==> config.mk <==
export PLATFORM = ihp-sg13g2
export DESIGN_NAME = alu_add_seq
export DESIGN_NICKNAME = d
export VERILOG_FILES = /design/src/rtl/alu_add_seq.sv
export SDC_FILE = /design/constraint.sdc
export NUM_CORES = 1
export LEC_CHECK = 0
export ABC_AREA = 1
export BUFFER_PORTS_ARGS = -buffer_cell sg13g2_buf_2
export CAP_MARGIN = 10
export CORE_ASPECT_RATIO = 1.5
export CORE_MARGIN = 30
export CORE_UTILIZATION = 50
export DETAILED_ROUTE_END_ITERATION = 12
export PLACE_DENSITY = 0.77
export RECOVER_POWER = 25
export SYNTH_ARGS = -nofsm -noshare
export SYNTH_HDL_FRONTEND = slang
export SYNTH_SLANG_ARGS = --single-unit
export TNS_END_PERCENT = 5
==> constraint.sdc <==
create_clock -name clk -period 1.99 [get_ports clk]
set_clock_uncertainty 0.2 [all_clocks]
set_input_delay 0 -clock clk [delete_from_list [all_inputs] [get_ports clk]]
set_output_delay 0 -clock clk [all_outputs]
set_load 0.1 [all_outputs]
==> src/rtl/alu_add_seq.sv <==
// alu_add_seq: multi-precision unsigned add sequencer built on one shared 8-bit adder.
// The adder processes one byte per cycle, starting with the least significant byte.
// The adder has no carry input, so a byte that receives a carry takes an extra
// increment (INC) pass.
// Optional feature: define ALU_ADD_SEQ_CARRYIN_EN to add the cin port.
module alu_add_seq #(
    parameter int unsigned NBYTES = 4
) (
    input  logic                  clk,
    input  logic                  rst,
    input  logic                  in_valid,
    output logic                  in_ready,
    input  logic [8*NBYTES-1:0]   a,
    input  logic [8*NBYTES-1:0]   b,
`ifdef ALU_ADD_SEQ_CARRYIN_EN
    input  logic                  cin,
`endif
    output logic                  busy,
    output logic                  out_valid,
    input  logic                  out_ready,
    output logic [8*NBYTES-1:0]   sum,
    output logic                  cout
);

    localparam int unsigned IdxW = (NBYTES > 1) ? $clog2(NBYTES) : 1;
    localparam logic [IdxW-1:0] LastIdx = IdxW'(NBYTES - 1);

    typedef enum logic [1:0] {StIdle, StAdd, StInc, StDone} state_e;

    state_e                  state_q, state_d;
    logic [NBYTES-1:0][7:0]  ra_q, ra_d;
    logic [NBYTES-1:0][7:0]  rb_q, rb_d;
    logic [NBYTES-1:0][7:0]  sum_q, sum_d;
    logic [IdxW-1:0]         idx_q, idx_d;
    logic                    carry_q, carry_d;
    logic                    c1_q, c1_d;
    logic                    cout_q, cout_d;

    logic [7:0]              op_x, op_y;
    logic [8:0]              add_res;
    logic                    carry_new;
    logic                    advance;
    logic                    cin_int;

`ifdef ALU_ADD_SEQ_CARRYIN_EN
    assign cin_int = cin;
`else
    assign cin_int = 1'b0;
`endif

    // Shared 8-bit adder: operands come from the operand registers in ADD and from the
    // partial result plus one in INC.
    always_comb begin
        op_x = ra_q[idx_q];
        op_y = rb_q[idx_q];
        if (state_q == StInc) begin
            op_x = sum_q[idx_q];
            op_y = 8'h01;
        end
        add_res = {1'b0, op_x} + {1'b0, op_y};
    end

    // Next-state logic: sequencing, byte writes, and carry tracking.
    always_comb begin
        state_d   = state_q;
        ra_d      = ra_q;
        rb_d      = rb_q;
        sum_d     = sum_q;
        idx_d     = idx_q;
        carry_d   = carry_q;
        c1_d      = c1_q;
        cout_d    = cout_q;
        carry_new = 1'b0;
        advance   = 1'b0;

        unique case (state_q)
            StIdle: begin
                if (in_valid) begin
                    ra_d    = a;
                    rb_d    = b;
                    idx_d   = '0;
                    carry_d = cin_int;
                    state_d = StAdd;
                end
            end
            StAdd: begin
                sum_d[idx_q] = add_res[7:0];
                c1_d         = add_res[8];
                if (carry_q) begin
                    state_d = StInc;
                end else begin
                    carry_new = add_res[8];
                    advance   = 1'b1;
                end
            end
            StInc: begin
                sum_d[idx_q] = add_res[7:0];
                // The ADD pass overflow and the increment overflow are mutually exclusive.
                carry_new    = c1_q | add_res[8];
                advance      = 1'b1;
            end
            StDone: begin
                if (out_ready) begin
                    state_d = StIdle;
                end
            end
            default: state_d = StIdle;
        endcase

        if (advance) begin
            carry_d = carry_new;
            if (idx_q == LastIdx) begin
                cout_d  = carry_new;
                state_d = StDone;
            end else begin
                idx_d   = idx_q + 1'b1;
                state_d = StAdd;
            end
        end
    end

    // State registers with synchronous reset; a reset aborts any operation in flight.
    always_ff @(posedge clk) begin
        if (rst) begin
            state_q <= StIdle;
            ra_q    <= '0;
            rb_q    <= '0;
            sum_q   <= '0;
            idx_q   <= '0;
            carry_q <= 1'b0;
            c1_q    <= 1'b0;
            cout_q  <= 1'b0;
        end else begin
            state_q <= state_d;
            ra_q    <= ra_d;
            rb_q    <= rb_d;
            sum_q   <= sum_d;
            idx_q   <= idx_d;
            carry_q <= carry_d;
            c1_q    <= c1_d;
            cout_q  <= cout_d;
        end
    end

    assign in_ready  = (state_q == StIdle);
    assign busy      = (state_q == StAdd) || (state_q == StInc);
    assign out_valid = (state_q == StDone);
    assign sum       = sum_q;
    assign cout      = cout_q;

endmodule

==> out/summary.txt, run 1 <==
Syn_area_per_cell: 15.6 µm²
N_diodes: 0
GRT Max-Usage Layer: Metal2
Fraction of synthesized cell area in xor and xnor cells: 1.06%
WL/cell: 24.5 µm
Comb power frac: 14.1%
Total Power: 5.71 mW
Multi-input logic area: 3670 µm²
Endpoints failing setup: 30
H-tree levels: 4
Area Overhead vs Synth: 45.0%
# IOs: 104
Post-Route Setup TNS: -2.34 ns
Yosys warning total: 1
Yosys top cell by area: dfrbpq_1
Power Internal: 4.54 mW
Flop pwr share: 53.3%
Place WS: -0.101 ns
Leakage power: 411 nW
VDD IR max: 7.90 mV
Share of cells above drive strength 1: 18.5%
Non-Filler Instances: 1009
Post-synthesis compound-gate area fraction: 24.4%
First drt pass iteration count: 5
Min-delay src: in_valid
CP Data Required Time: 1.96 ns
F_max: 470 MHz
Failing checks: negative hold slack, max-fanout violations, negative setup slack
Total Nets Final: 1065
Worst EP arrival: 2.10 ns
Least-Margin Pin Slew: 0.468 ns
Global routing usage on Metal4: 0.491%
Sequential Area: 5050 µm²
Top-area cell type share of the netlist area: 52.9%
Starting Density: 51.1%
Syn Inst Count: 613
Startpoint types: flop
Initial DRC count: 400
Largest net degree at the start of global routing: 17
Vias in the first global route: 5537
Post-synthesis mux area share: 0%
Bufs on Longest Clock Path: 2
Part of the Yosys area used for sequential elements: 52.9%
Gr usage total: 8.15%
Crit. End Element: flop
RSZ-0062 raised after global routing: true
Clock power frac: 32.5%
Crit Path Class: flop to flop
CTS Root Cell: buf_8
First-pass GRT wire length: 36900 µm
Max-cap violations: 0
DRC: 0
DRT Wirelength: 24800 µm
Rel. slew slack: 81.3%
Final Hold Vio Count: 1
NetSw: 1.17 mW
Final min period: 2.13 ns
#FFs+latches synth: 103
Final setup margin: -0.136 ns
Slew Viols, Final: 0
Final period util: 107%
Fill count: 813
Hold_ws: -0.00698 ns
Outcome: finished with violations
GP Congestion: 0.536
Die extent in x: 173 µm
Worst Hold Class: input pin to flop
Inserted Clock Buffers: 17
Number of vias per cell: 5.69
Count of clock tree sinks: 103
Overflow after GRT: 0
Top cells by area, synth: dfrbpq_1, a21oi_1, o21ai_1, inv_1, nand2_1
Metal4 wire length: 2260 µm
Initial antenna violation count: 0
Main combinational cell family by area after synthesis: compound AO/OA/AOI/OAI gates
DP HPWL: 17800 µm
Vias post-DR: 5743
Metal2 Usage GRT: 22.5%
Metal3 global-route usage: 11.2%
Core Util, Final: 74.1%
Placed instance count: 862
Port bufs: 103
Synthesized cell area: 9550 µm²
Simple-Gate Fraction of Synth Area: 11.8%
Clock Latency Late Sink: 0.30 ns
Cell Rows: 44
Net switching share of the total power: 20.5%
Wl on Metal2: 12900 µm
Crit Path Max Fanout: 6
Critical R2R Launch: idx_q[0]
PD cells: 412 nW/µm²
Routed Antenna Nets: 0
Area of the core: 18700 µm²
Unique masters post-synth: 29
Crit. Startpoint: idx_q[0]
Tapcell count: 0
Metal3 WL: 9570 µm
Die footprint: 39600 µm²
Synth Flop Type: dfrbpq_1
Max-fanout violation count: 1
Clock Pin Slew Worst Setup and Hold Paths: 0.03 ns
Die Height: 229 µm
CTS tree: built
path summary, 6_finish.rpt:
path	end	slack, ns	cells past startpoint
setup / recovery	sum[1]	-0.14	18
hold / removal	rb_q[29]	-0.007	4
setup reg to reg	sum[1]	-0.14	18
hold reg to reg	ra_q[30]	0.09	2
final cells by class:
| type | count | share of cell area [%] |
|---|---|---|
| tie | 103 | 5.40 |
| sequential | 103 | 36.5 |
| clock buffer | 22 | 5.67 |
| multi-input combinational | 388 | 26.5 |
| clock inverter | 9 | 0.354 |
| timing repair buffer | 304 | 22.2 |
| inverter | 80 | 3.33 |
critical path: stages (launching register included):
cell and delay (ns):
dfrbpq_2 0.22, inv_2 0.05, nor2_2 0.14, buf_2 0.13
nand2_2 0.04, nand3_1 0.05, nand3_1 0.14, buf_1 0.10
buf_1 0.07, buf_1 0.07, buf_1 0.07, buf_1 0.06
buf_1 0.06, buf_1 0.07, buf_1 0.07, buf_1 0.07
buf_2 0.08, xnor2_1 0.18, a21oi_1 0.11
placed cells by master (no fill, tap or decap), drive strengths merged, types with 2 or more instances in the layout:
master	count
buf	260
a21oi	112
o21ai	107
tiehi	103
dfrbpq	103
inv	89
dlygate4sd3	66
nand2	62
nor2	35
a22oi	27
nand3	13
nor2b	7
xnor2	6
a21o	4
nand2b	4
nand4	3
nor3	3
nor4	2
stage by stage:
stage               cell area [µm²]  hold WS (ns)
finish                        13800      -0.00698
global placement              11400       -0.0303
floorplan                     10300       -0.0641
global route                  13800        0.0255
CTS                           13600       0.00990
detailed placement            11400       -0.0262
synth_stat cells, types with 2 or more instances:
master / number
a21o_1: 4
a21oi_1: 112
a22oi_1: 27
buf_1: 29
buf_4: 4
buf_8: 7
dfrbpq_1: 103
inv_1: 75
inv_2: 3
inv_4: 2
nand2_1: 45
nand2_2: 17
nand2b_1: 3
nand3_1: 13
nand4_1: 3
nor2_1: 26
nor2_2: 9
nor2b_1: 6
nor3_1: 3
nor4_1: 2
o21ai_1: 107
xnor2_1: 6
power groups by stage:
stage               combinational (mW)  sequential, mW  clock [mW]
floorplan                        0.361            3.14           0
global placement                 0.633            3.07           0
detailed placement               0.650            3.07           0
CTS                              0.750            3.05        1.88
global route                     0.873            3.06        1.96
finish                           0.808            3.05        1.86
registers in the layout, indices dropped and copies added (netlist names):
register and cells:
ra_q 32, rb_q 32, sum 32, idx_q 2
state_q 2, c1_q 1, carry_q 1, cout 1
cells by family (layout without fill, tap and decap cells):
family,count (synthesis),after routing
xor+xnor,7,7
flops,103,103
buf+inv,121,415
other cells,1,103
compound gates,250,250
simple gates,131,131
layer usage:
layer   part of all wire [%]  up-vias
Metal5                 0.032        -
Metal4                   9.1        2
Metal3                    39      329
Metal2                    52     2581
Metal1                     -     2831
what timing repair did:
item,4_1_cts,5_1_grt
setup buffers,33,18
setup endpoints to repair,10,32
gates resized for setup,8,37
hold buffers,66,0
endpoints found under the hold margin,76,0
pin swaps,6,17
No activity file was read; power rests on OpenSTA's default activity.
==> run 2: changes to the inputs <==
--- a/config.mk
+++ b/config.mk
@@ -11,6 +11,7 @@
 export CORE_ASPECT_RATIO = 1.5
 export CORE_MARGIN = 30
 export CORE_UTILIZATION = 50
+export CTS_BUF_LIST = sg13g2_buf_8
 export DETAILED_ROUTE_END_ITERATION = 12
 export PLACE_DENSITY = 0.77
 export RECOVER_POWER = 25
==> out/summary.txt, run 2 (synthesis gave the netlist of run 1 again) <==
Hold_ws: 0.0728 ns (+0.0798 ns)
Tapcell count: 0 (unchanged)
Clock Latency Late Sink: 0.24 ns (-0.06 ns)
Core Util, Final: 72.1% (-2.0 points)
Bufs on Longest Clock Path: 2 (unchanged)
RSZ-0062 raised after global routing: true
Crit Path Class: flop to flop
Multi-input logic area: 3630 µm² (-1.2%)
Least-Margin Pin Slew: 0.461 ns (-0.00714 ns)
CP Data Required Time: 1.90 ns (-0.06 ns)
Final non-filler cell area: 13500 µm² (-2.7%)
Critical path cell sequence: inv_2 > nor2_2 > buf_2 > inv_4 > nor2_2 > nor2_2 > nand2_2 > nand3_1 > o21ai_1 > nand2_2 > nand2_2 > nand2_2 > nand2_2 > nand2_2 > nand2_2 > nand2_2 > nand2_2 > nand2_2 > nand2_2 > xor2_1 > a21oi_1
DP Area: 11400 µm² (unchanged)
H-tree levels: 4 (unchanged)
Initial DRC count: 414 (+3.5%)
N_diodes: 0 (unchanged)
Inserted Clock Buffers: 17 (unchanged)
Overflow after GRT: 0 (unchanged)
Port bufs: 103 (unchanged)
DRC: 0 (unchanged)
CP Buf/Inv Count: 3 (-9)
Worst EP arrival: 2.03 ns (-0.07 ns)
Final min period: 2.12 ns (-0.00609 ns)
Number of vias per cell: 5.59 (-1.7%)
DRT Wirelength: 24500 µm (-1.1%)
CTS tree: built
Outcome: finished with violations
Leakage power: 421 nW (+2.3%)
Die Height: 229 µm (unchanged)
Rel. slew slack: 81.6% (+0.28 points)
GP Congestion: 0.536 (unchanged)
Die extent in x: 173 µm (unchanged)
Startpoint types: flop
Total Nets Final: 1071 (+0.56%)
Cell Rows: 44 (unchanged)
Most frequent cells in the layout: buf_1, a21oi_1, o21ai_1
WL/cell: 24.1 µm (-1.7%)
Starting Density: 51.1% (unchanged)
Max-cap violations: 0 (unchanged)
CTS Root Cell: buf_8
Initial antenna violation count: 0 (unchanged)
Crit. End Element: flop
Count of clock tree sinks: 103 (unchanged)
Crit path largest cell delay: 0.23 ns (about the same)
F_max: 472 MHz (+0.29%)
DP HPWL: 17800 µm (unchanged)
Place WS: -0.101 ns (unchanged)
Failing checks: max-fanout violations, negative setup slack
Family with the most delay on the worst path: simple AND/OR/NAND/NOR gates
Routed Antenna Nets: 0 (unchanged)
Slew Viols, Final: 0 (unchanged)
# IOs: 104 (unchanged)
Crit Path Max Fanout: 6 (unchanged)
Vias in the first global route: 5481 (-1.0%)
Gr usage total: 8.04% (-0.11 points)
Die footprint: 39600 µm² (unchanged)
Metal4 wire length: 1890 µm (-16%)
Cell mode on critical path: nand2_2
Share of cells above drive strength 1: 16.8% (-1.7 points)
Final Hold Vio Count: 0 (-1)
Vias post-DR: 5677 (-1.1%)
Largest net degree at the start of global routing: 17 (unchanged)
Metal3 WL: 9530 µm (-0.48%)
Wl on Metal2: 13100 µm (+1.1%)
Area Overhead vs Synth: 41.1%
Max-fanout violation count: 1 (unchanged)
VDD IR max: 4.46 mV (-44%)
Final setup margin: -0.130 ns (+0.00609 ns)
Final period util: 107% (-0.31 points)
Post-Route Setup TNS: -2.23 ns (+0.107 ns)
Commonest non-fill, non-tap cell in the layout: buf_1
Endpoints failing setup: 30 (unchanged)
First-pass GRT wire length: 36500 µm (-1.2%)
Slowest cell on the critical path: dfrbpq_2
Fill count: 844 (+3.8%)
First drt pass iteration count: 5 (unchanged)
Worst Hold Class: input pin to flop
Area of the core: 18700 µm² (unchanged)
Sequential Area: 5050 µm² (about the same)
PD cells: 372 nW/µm² (-9.9%)
Clock Pin Slew Worst Setup and Hold Paths: 0.03 ns (about the same)
Internal reg-to-reg setup slack: -0.13 ns (about the same)
==> run 2: cell count changes in the layout (fill, tap and decap cells not counted), sizes merged <==
| cell | previous run | this run |
|---|---|---|
| inv | 89 | 94 |
| buf | 260 | 261 |
==> run 2: report_power, final <==
| part | switching [mW] | internal (mW) |
|---|---|---|
| clock network | 0.512 | 0.644 |
| registers | 0.0592 | 2.98 |
| logic | 0.496 | 0.310 |
==> run 2: per-layer routing <==
metal / track usage, % / up-vias
Metal1: - / 2835
Metal2: 22.1 / 2569
Metal3: 11.1 / 271
Metal4: 0.365 / 2
Metal5: 0 / -
==> run 2: per-stage QoR <==
step,power (mW),instances
final,5.00,1015
after global routing,5.17,1015
after CTS,4.97,990
after detailed placement,3.72,862
after global placement,3.70,862
after floorplan,3.50,715
==> run 2: repair_timing <==
item | CTS | global route
hold buffers | 66 | 0
setup buffers | 31 | 27
gates cloned | 0 | 0
gates resized for setup | 7 | 24
hold endpoints to repair | 71 | 0
pin swaps | 6 | 14
setup endpoints to repair | 15 | 32
==> run 2: final timing paths <==
path	from	to	depth (start not counted)
worst max-delay path	idx_q[0]	sum[31]	21
worst min-delay path	in_valid	rb_q[29]	4
worst max register to register	idx_q[0]	sum[31]	21
worst min register to register	ra_q[30]	ra_q[30]	2
==> run 2: area by class of cell <==
cell class | instances | share of cell area (%)
inverters | 80 | 3.42
clock buffers | 17 | 2.98
tie cells | 103 | 5.55
repair buffers | 310 | 23.0
multi-input cells | 388 | 26.9
flip-flops and latches | 103 | 37.5
clock inverters | 14 | 0.566
==> run 2: worst register-to-register path: cells and delay by family (launching register included) <==
family,cells,stage delay (ns)
AND/OR/NAND/NOR,15,0.88
flip-flops,1,0.23
AO/OA/AOI/OAI,2,0.30
XOR/XNOR,1,0.19
buffers and inverters,3,0.21
==> run 3: changes to the inputs <==
==> constraint.sdc (replaced) <==
create_clock -name clk -period 1.99 [get_ports clk]
set_clock_uncertainty 0.2 [all_clocks]
set_input_delay 0 -clock clk [delete_from_list [all_inputs] [get_ports clk]]
set_output_delay 0 -clock clk [all_outputs]
set_load 0.005 [all_outputs]
==> out/summary.txt, run 3 (synthesis gave the netlist of run 1 again) <==
Outcome: finished with violations
Failing checks: max-fanout violations, negative setup slack
Vias in the first global route: 5163 (-5.8%)
N_diodes: 0 (unchanged)
Cell mode on critical path: nand2_2
DRC: 0 (unchanged)
WL/cell: 23.4 µm (-3.1%)
Critical path cell sequence: nor2_2 > buf_8 > nand2_2 > nand2_1 > nor2_1 > nand2_2 > nand3_1 > o21ai_1 > nand2_2 > nand2_2 > nand2_2 > nand2_2 > nand2_2 > nand2_2 > nand2_2 > nand2_2 > nand2_2 > nand2_2 > xor2_1 > a21oi_1
Count of clock tree sinks: 103 (unchanged)
Final Hold Vio Count: 0 (unchanged)
Clock power frac: 23.6% (+0.5 points)
Worst Hold Class: input pin to flop
CP Data Required Time: 1.89 ns (about the same)
DP HPWL: 17900 µm (+0.75%)
Largest net degree at the start of global routing: 17 (unchanged)
Tapcell count: 0 (unchanged)
Total Nets Final: 1031 (-3.7%)
Wl on Metal2: 12700 µm (-2.6%)
Hold_ws: 0.0542 ns (-0.0186 ns)
Gr usage total: 7.72% (-0.32 points)
Max-fanout violation count: 1 (unchanged)
Clock Latency Late Sink: 0.24 ns (about the same)
Die Height: 229 µm (unchanged)
Final non-filler cell area: 13100 µm² (-2.9%)
Final period util: 101% (-5.3 points)
Levels on crit path: 20 (-4.8%)
Clock Pin Slew Worst Setup and Hold Paths: 0.03 ns (about the same)
R2r endpoint: sum[15]
Metal2 Usage GRT: 21.4% (-0.74 points)
Die footprint: 39600 µm² (unchanged)
Net switching share of the total power: 19.0% (-2.4 points)
Slew Viols, Final: 0 (unchanged)
H-tree levels: 4 (unchanged)
Vias post-DR: 5257 (-7.4%)
RSZ-0062 raised after global routing: true
CTS Root Cell: buf_8
Crit path largest cell delay: 0.22 ns (about the same)
Metal4 wire length: 1080 µm (-43%)
F_max: 497 MHz (+5.3%)
Crit Path Class: flop to flop
Final setup margin: -0.0236 ns (+0.106 ns)
Share of cells above drive strength 1: 15.1% (-1.8 points)
Most frequent cells in the layout: buf_1, a21oi_1, o21ai_1
Area of the core: 18700 µm² (unchanged)
Rel. slew slack: 86.9% (+5.3 points)
Core Util, Final: 70.0% (-2.1 points)
GRT Max-Usage Layer: Metal2
VDD IR max: 4.52 mV (+1.3%)
DP Area: 11400 µm² (about the same)
Least-Margin Pin Slew: 0.327 ns (-0.134 ns)
Initial DRC count: 240 (-42%)
Inserted Clock Buffers: 17 (unchanged)
First-pass GRT wire length: 34700 µm (-4.9%)
First drt pass iteration count: 5 (unchanged)
Crit Path Max Fanout: 7 (+1)
GP Congestion: 0.529 (-1.2%)
Worst Hold Path Cells: 4 (unchanged)
Metal3 WL: 8820 µm (-7.4%)
Comb power frac: 13.3% (-2.8 points)
DRT Wirelength: 22700 µm (-7.4%)
Starting Density: 51.1% (unchanged)
Flop pwr share: 63.1% (+2.3 points)
Startpoint types: flop
Endpoints failing setup: 4 (-87%)
Total Power: 4.82 mW (-3.7%)
CTS tree: built
CP Buf/Inv Count: 1 (-2)
Die extent in x: 173 µm (unchanged)
Number of vias per cell: 5.42 (-3.1%)
Area Overhead vs Synth: 37.0%
Port bufs: 103 (unchanged)
Crit. End Element: flop
Cell Rows: 44 (unchanged)
Metal3 global-route usage: 10.7% (-0.47 points)
Power Internal: 3.90 mW (-0.83%)
Place WS: -0.133 ns (-0.0324 ns)
Final min period: 2.01 ns (-0.106 ns)
Commonest non-fill, non-tap cell in the layout: buf_1
Critical R2R Launch: idx_q[1]
Min-delay src: in_valid
Global routing usage on Metal4: 0.228% (-0.14 points)
Overflow after GRT: 0 (unchanged)
Leakage power: 435 nW (+3.4%)
R2R depth: 20 (-4.8%)
Routed Antenna Nets: 0 (unchanged)
Internal reg-to-reg setup slack: -0.02 ns (+0.11 ns)
Family with the most delay on the worst path: simple AND/OR/NAND/NOR gates
# IOs: 104 (unchanged)
Slowest cell on the critical path: dfrbpq_2
Hold Path End: rb_q[21]
NetSw: 0.913 mW (-14%)
Initial antenna violation count: 0 (unchanged)
Bufs on Longest Clock Path: 2 (unchanged)
Worst EP arrival: 1.92 ns (-0.11 ns)
Max-cap violations: 0 (unchanged)
PD cells: 368 nW/µm² (-0.89%)
-- run 3: metrics by stage --
stage,TNS [ns],cells
finish,-0.0825,970
global route,-1.47,970
CTS,0,961
detailed placement,-0.817,862
global placement,0,861
floorplan,0,715
-- run 3: routing by layer --
metal	part of all wire, %	vias up
Metal5	0.18	-
Metal4	4.8	3
Metal3	39	177
Metal2	56	2334
Metal1	-	2743
-- run 3: worst max path at each step --
stage	from	endpoint	slack (ns)
after floorplan	idx_q[1]	sum[15]	0.07
after detailed placement	idx_q[1]	sum[7]	-0.13
after global routing	idx_q[0]	sum[7]	-0.15
after CTS	state_q[0]	sum[7]	0.002
after global placement	idx_q[1]	sum[31]	0.004
final	idx_q[1]	sum[15]	-0.02
-- run 3: area by class of cell --
class,count,area [µm²]
multi-input cells,388,3580
inverters,80,459
flip-flops and latches,103,5050
repair buffers,270,2790
tie cells,103,748
clock inverters,9,49.0
clock buffers,17,401
fillers,897,5600
-- run 3: worst min-delay path: cells and delay by family --
family                 cells  cell delay [ns]
buffers and inverters      2             0.20
AOI/OAI and AO/OA          1             0.07
and+or+nand+nor            1             0.18
-- run 3: power groups by stage --
stage | sequential [mW] | combinational, mW | clock, mW
floorplan | 3.04 | 0.348 | 0
global placement | 3.06 | 0.515 | 0
detailed placement | 3.07 | 0.534 | 0
CTS | 3.04 | 0.619 | 1.16
global route | 3.05 | 0.708 | 1.22
finish | 3.04 | 0.642 | 1.13
-- run 3: repair_timing --
item / 4_1_cts / 5_1_grt
setup buffers: 7 / 9
gates resized for setup: 5 / 7
pin swaps: 4 / 8
hold buffers: 66 / 0
setup endpoints to repair: 11 / 12
endpoints found under the hold margin: 69 / 0
